==> src/rtl/bram_sdp_be.sv <==
// Simple-dual-port block RAM with per-byte write enables, a 1- or 2-cycle
// read pipeline with a valid strobe, selectable read-during-write policy,
// and a clear sequencer that fills every word with CLR_VAL after reset or
// on request. Single clock, synchronous active-high reset.
module bram_sdp_be #(
    parameter int                  DATA_W   = 32,
    parameter int                  ADDR_W   = 3,
    parameter int                  BYTE_W   = 8,
    parameter int                  RD_LAT   = 1,
    parameter int                  RDW_MODE = 0,
    parameter logic [DATA_W-1:0]   CLR_VAL  = '0
) (
    input  logic                       clk,
    input  logic                       rst,
    input  logic                       clr_start,
    output logic                       busy,
    input  logic                       we,
    input  logic [ADDR_W-1:0]          wr_addr,
    input  logic [DATA_W-1:0]          wr_data,
    input  logic [DATA_W/BYTE_W-1:0]   wr_be,
    input  logic                       rd_en,
    input  logic [ADDR_W-1:0]          rd_addr,
    output logic [DATA_W-1:0]          rd_data,
    output logic                       rd_valid
);

    localparam int                NBE   = DATA_W / BYTE_W;
    localparam int                DEPTH = 2 ** ADDR_W;
    localparam logic [ADDR_W-1:0] LAST  = ADDR_W'(DEPTH - 1);

    typedef enum logic {
        IDLE  = 1'b0,
        CLEAR = 1'b1
    } state_t;

    state_t              state;
    logic [ADDR_W-1:0]   clr_cnt;
    logic [DATA_W-1:0]   mem [DEPTH];

    logic                wr_fire;
    logic                rd_fire;
    logic                clr_fire;
    logic [DATA_W-1:0]   rd_word_p0;

    // User accesses are only accepted in IDLE and never while rst is high;
    // a clear request in the same cycle takes priority over a write.
    assign wr_fire  = (state == IDLE) && !rst && we && !clr_start;
    assign rd_fire  = (state == IDLE) && !rst && rd_en;
    assign clr_fire = (state == CLEAR) && !rst;

    // Control FSM: clear sequencer walking clr_cnt across the whole array.
    always_ff @(posedge clk) begin
        if (rst) begin
            state   <= CLEAR;
            clr_cnt <= '0;
            busy    <= 1'b1;
        end else begin
            case (state)
                IDLE: begin
                    if (clr_start) begin
                        state   <= CLEAR;
                        clr_cnt <= '0;
                        busy    <= 1'b1;
                    end
                end
                CLEAR: begin
                    clr_cnt <= clr_cnt + 1'b1;
                    if (clr_cnt == LAST) begin
                        state <= IDLE;
                        busy  <= 1'b0;
                    end
                end
                default: begin
                    state <= IDLE;
                    busy  <= 1'b0;
                end
            endcase
        end
    end

    // Array write port: clear word has priority, otherwise byte-masked write.
    always_ff @(posedge clk) begin
        if (clr_fire) begin
            mem[clr_cnt] <= CLR_VAL;
        end else if (wr_fire) begin
            for (int i = 0; i < NBE; i++) begin
                if (wr_be[i]) begin
                    mem[wr_addr][i*BYTE_W +: BYTE_W] <= wr_data[i*BYTE_W +: BYTE_W];
                end
            end
        end
    end

    // Array read word; in write-first mode a same-address write is merged
    // lane by lane so the read sees the post-write contents.
    always_comb begin
        rd_word_p0 = mem[rd_addr];
        if ((RDW_MODE == 1) && wr_fire && (wr_addr == rd_addr)) begin
            for (int i = 0; i < NBE; i++) begin
                if (wr_be[i]) begin
                    rd_word_p0[i*BYTE_W +: BYTE_W] = wr_data[i*BYTE_W +: BYTE_W];
                end
            end
        end
    end

    generate
        if (RD_LAT == 2) begin : g_lat2
            logic [DATA_W-1:0] rd_word_p1;
            logic              vld_p1;

            // Stage 1: array register captures the word of an accepted read.
            always_ff @(posedge clk) begin
                if (rd_fire) begin
                    rd_word_p1 <= rd_word_p0;
                end
            end

            // Stage 1 valid; flushed by rst but not by a clear request.
            always_ff @(posedge clk) begin
                if (rst) begin
                    vld_p1 <= 1'b0;
                end else begin
                    vld_p1 <= rd_fire;
                end
            end

            // Stage 2: output register, holds its value between reads.
            always_ff @(posedge clk) begin
                if (rst) begin
                    rd_data  <= '0;
                    rd_valid <= 1'b0;
                end else begin
                    rd_valid <= vld_p1;
                    if (vld_p1) begin
                        rd_data <= rd_word_p1;
                    end
                end
            end
        end else begin : g_lat1
            // Single stage: output register loaded directly from the array.
            always_ff @(posedge clk) begin
                if (rst) begin
                    rd_data  <= '0;
                    rd_valid <= 1'b0;
                end else begin
                    rd_valid <= rd_fire;
                    if (rd_fire) begin
                        rd_data <= rd_word_p0;
                    end
                end
            end
        end
    endgenerate

endmodule
==> config.mk <==
export PLATFORM = asap7
export DESIGN_NAME = bram_sdp_be
export DESIGN_NICKNAME = d
export VERILOG_FILES = /design/src/rtl/bram_sdp_be.sv
export SDC_FILE = /design/constraint.sdc
export NUM_CORES = 1
export LEC_CHECK = 0
export ABC_AREA = 1
export BUFFER_PORTS_ARGS = -buffer_cell BUFx4_ASAP7_75t_R
export CAP_MARGIN = 20
export CELL_PAD_IN_SITES_DETAIL_PLACEMENT = 0
export CELL_PAD_IN_SITES_GLOBAL_PLACEMENT = 1
export CORE_ASPECT_RATIO = 1.25
export CORE_UTILIZATION = 40
export CORNER = TC
export DETAILED_ROUTE_END_ITERATION = 6
export GPL_TIMING_DRIVEN = 0
export PLACE_DENSITY_LB_ADDON = 0.2
export RECOVER_POWER = 100
export SYNTH_ARGS = -nofsm -noshare
export SYNTH_HDL_FRONTEND = slang
export SYNTH_SLANG_ARGS = --single-unit
export TNS_END_PERCENT = 10
==> constraint.sdc <==
# times in ps, capacitances in fF
create_clock -name clk -period 580 [get_ports clk]
set_input_delay 116 -clock clk [delete_from_list [all_inputs] [get_ports clk]]
set_output_delay 116 -clock clk [all_outputs]
set_load 5 [all_outputs]
==> impl_metrics.py <==
metrics = {
    "outcome": {
        "outcome": "finished, final reports clean",
    },
    "timing": {
        "period_minus_slack_ps": 517,
        "max_freq_mhz": 1930,
        "relSlewSlack_pct": 60.1,
        "final_max_slew_viol_count": 0,
        "worst_pin_slew_ps": 128,
        "rsz0062_at_grt": "no",
        "tns_ps": 0,
        "hold_viol_final": 0,
        "timing.final.crit_share_pct": 89.1,
        "final-setup-viol-count": 0,
        "fin_worst_skew_ps": 9.06,
    },
    "critical_path": {
        "critPathSlowestCell": "BUFx2",
        "path_cells": "BUFx2 -> NAND2x1 -> AOI211x1 -> INVx1 -> NAND2x1 -> BUFx2 -> OAI21x1 -> NOR2x1 -> NAND2x1 -> BUFx2 -> OAI21x1 -> NAND2x1",
        "worstSetupStartpointType": "flip-flop",
        "path_buf_inv": 4,
        "cp_common_cell": "NAND2x1",
        "worst_ep_required_time_ps": 653,
        "endpoint_kind": "flip-flop",
        "worstSetupPathType": "reg -> reg",
        "cp_max_fo": 10,
        "cp_top_family": "buffers and inverters",
        "arrival_ps": 590,
        "max_stage_delay_ps": 64,
    },
    "layout": {
        "most-common-layout-cells": "309 x INVx1, 294 x AO21x1, 294 x DFFHQNx1",
        "seq_area_um2": 85.7,
        "drive_above_1_share_pct": 18.6,
        "syn_to_final_growth_pct": 7.57,
        "diodes": 0,
        "nFillCells": 3292,
        "nNetsFinal": 2191,
        "multi_input_area_um2": 139,
        "layout_commonest_cell": "INVx1",
    },
    "route": {
        "routedWlPerCell_um": 3.05,
        "wl_m4_um": 460,
        "wl_m2_um": 2800,
        "dr_wl_m3_um": 3780,
        "ant_nets": 0,
        "first_iter_violations": 298,
        "vias": 18211,
        "routed_wl_um": 7200,
        "dr.pass1.iters": 4,
        "via_per_inst": 7.71,
        "route.detailed.drc": 0,
    },
    "yosys": {
        "synth_warnings": 1,
        "synth_nets": 2092,
        "netlist_instances": 2045,
        "yosysSeqAreaShare_pct": 33.2,
        "synth.avg_cell_area_um2": 0.126,
        "syn-cell-area_um2": 258,
        "synth.distinct_cells": 22,
        "synth-seq-cells": 294,
    },
    "grt": {
        "grt_pass1_wl_um": 10300,
        "overflow": 0,
        "grt_pass1_vias": 16498,
        "grt_max_degree": 23,
        "track_usage_pct": 11.3,
    },
    "floorplan": {
        "num_io_pins": 81,
        "start_util_pct": 40.5,
        "core_um2": 637,
        "dieHeight_um": 30.4,
        "die_area_um2": 751,
        "std_cell_rows": 104,
        "die_w_um": 24.7,
    },
    "cts": {
        "cts_resized": 0,
        "root_buffer": "BUFx8",
        "hold_buffers": 0,
        "clk_latency_ps": 92,
        "cts_tree": "built",
        "cts.clk_slew.worst_paths_ps": 16,
        "cts_sinks": 294,
        "cts_htree_levels": 1,
        "post-cts-setup-buffers": 0,
        "ctsLongestPathBuffers": 3,
        "numCtsBuffers": 18,
    },
    "placement": {
        "globalplace.congestion": 0.587,
        "hpwl_um": 5210,
        "io_buffers": 79,
    },
    "power_and_ir_drop": {
        "power_leakage_nw": 247,
        "ir_worst_vdd_mv": 1.94,
        "power.density_nw_per_um2": 4470,
        "finalPower_mw": 1.24,
    },
    "hold_path": {
        "min-delay-path-class": "in -> reg",
    },
    "job": {
        "cap_violations": 0,
    },
}
[layer usage]
layer  vias up  track usage, %  part of all wire (%)
M6           2               0                     0
M5           2            1.88                   2.2
M4         102            1.47                   6.4
M2       10399            25.7                    39
M1        6799               -                     -
M3         907            25.4                    53
M7           -               0                     0
[path summary, 6_finish.rpt]
kind	startpoint	endpoint	slack [ps]	depth (start not counted)
max	state	mem[6][26]	63	12
min	rd_en	rd_valid	53	2
min reg2reg	mem[4][0]	mem[4][0]	63	3
max reg2reg	state	mem[6][26]	63	12
[Yosys cell counts (all sizes together)]
master	instances	area share (%)
AO21	294	10
AND2	65	2.2
AOI211	2	0.14
INV	315	5.4
AND3	3	0.10
NOR2	7	0.24
DFFHQN	294	33
AO32	33	1.5
NAND3	256	16
OA211	2	0.090
NOR3	8	0.70
NAND2	270	9.6
AO22	1	0.051
BUF	195	7.3
AOI21	32	1.4
OAI21	268	12
[cell families (layout without fill, tap and decap cells)]
group / after synthesis / in the layout / synth area share, %
AOI/OAI and AO/OA: 632 / 632 / 25.3
DFF: 294 / 294 / 33.2
and+or+nand+nor: 609 / 609 / 28.7
buffers and inverters: 510 / 620 / 12.7
[state kept, by name, summed over array words and instances (netlist names)]
name / flops
busy: 1
rd_valid: 1
clr_cnt: 3
state: 1
mem: 256
rd_data: 32
[power by group]
part / switching (mW) / internal [mW]
sequential: 0.000897 / 0.602
clock: 0.223 / 0.242
combinational: 0.117 / 0.0533
total: 0.342 / 0.898
[final cells by class]
class	count	share of cell area, %
tap	208	2.19
clock inverter	2	0.0631
buffer	195	6.29
multi-input combinational	1241	50.2
timing repair buffer	79	2.91
inverter	315	5.00
clock buffer	29	2.46
sequential	294	30.9
[metrics by stage]
stage / hold WS, ps / area (um^2) / cells / util, % / worst slack (ps)
6_report: 52.5 / 277 / 2363 / 43.6 / 63.0
5_1_grt: 47.2 / 277 / 2363 / 43.6 / 49.1
4_1_cts: 47.3 / 279 / 2363 / 43.8 / 115
3_5_place_dp: 62.7 / 272 / 2332 / 42.7 / 46.4
3_3_place_gp: 62.6 / 272 / 2332 / 42.7 / 48.1
2_1_floorplan: 61.4 / 258 / 2045 / - / 110
Power figures use the tool's default switching activity.
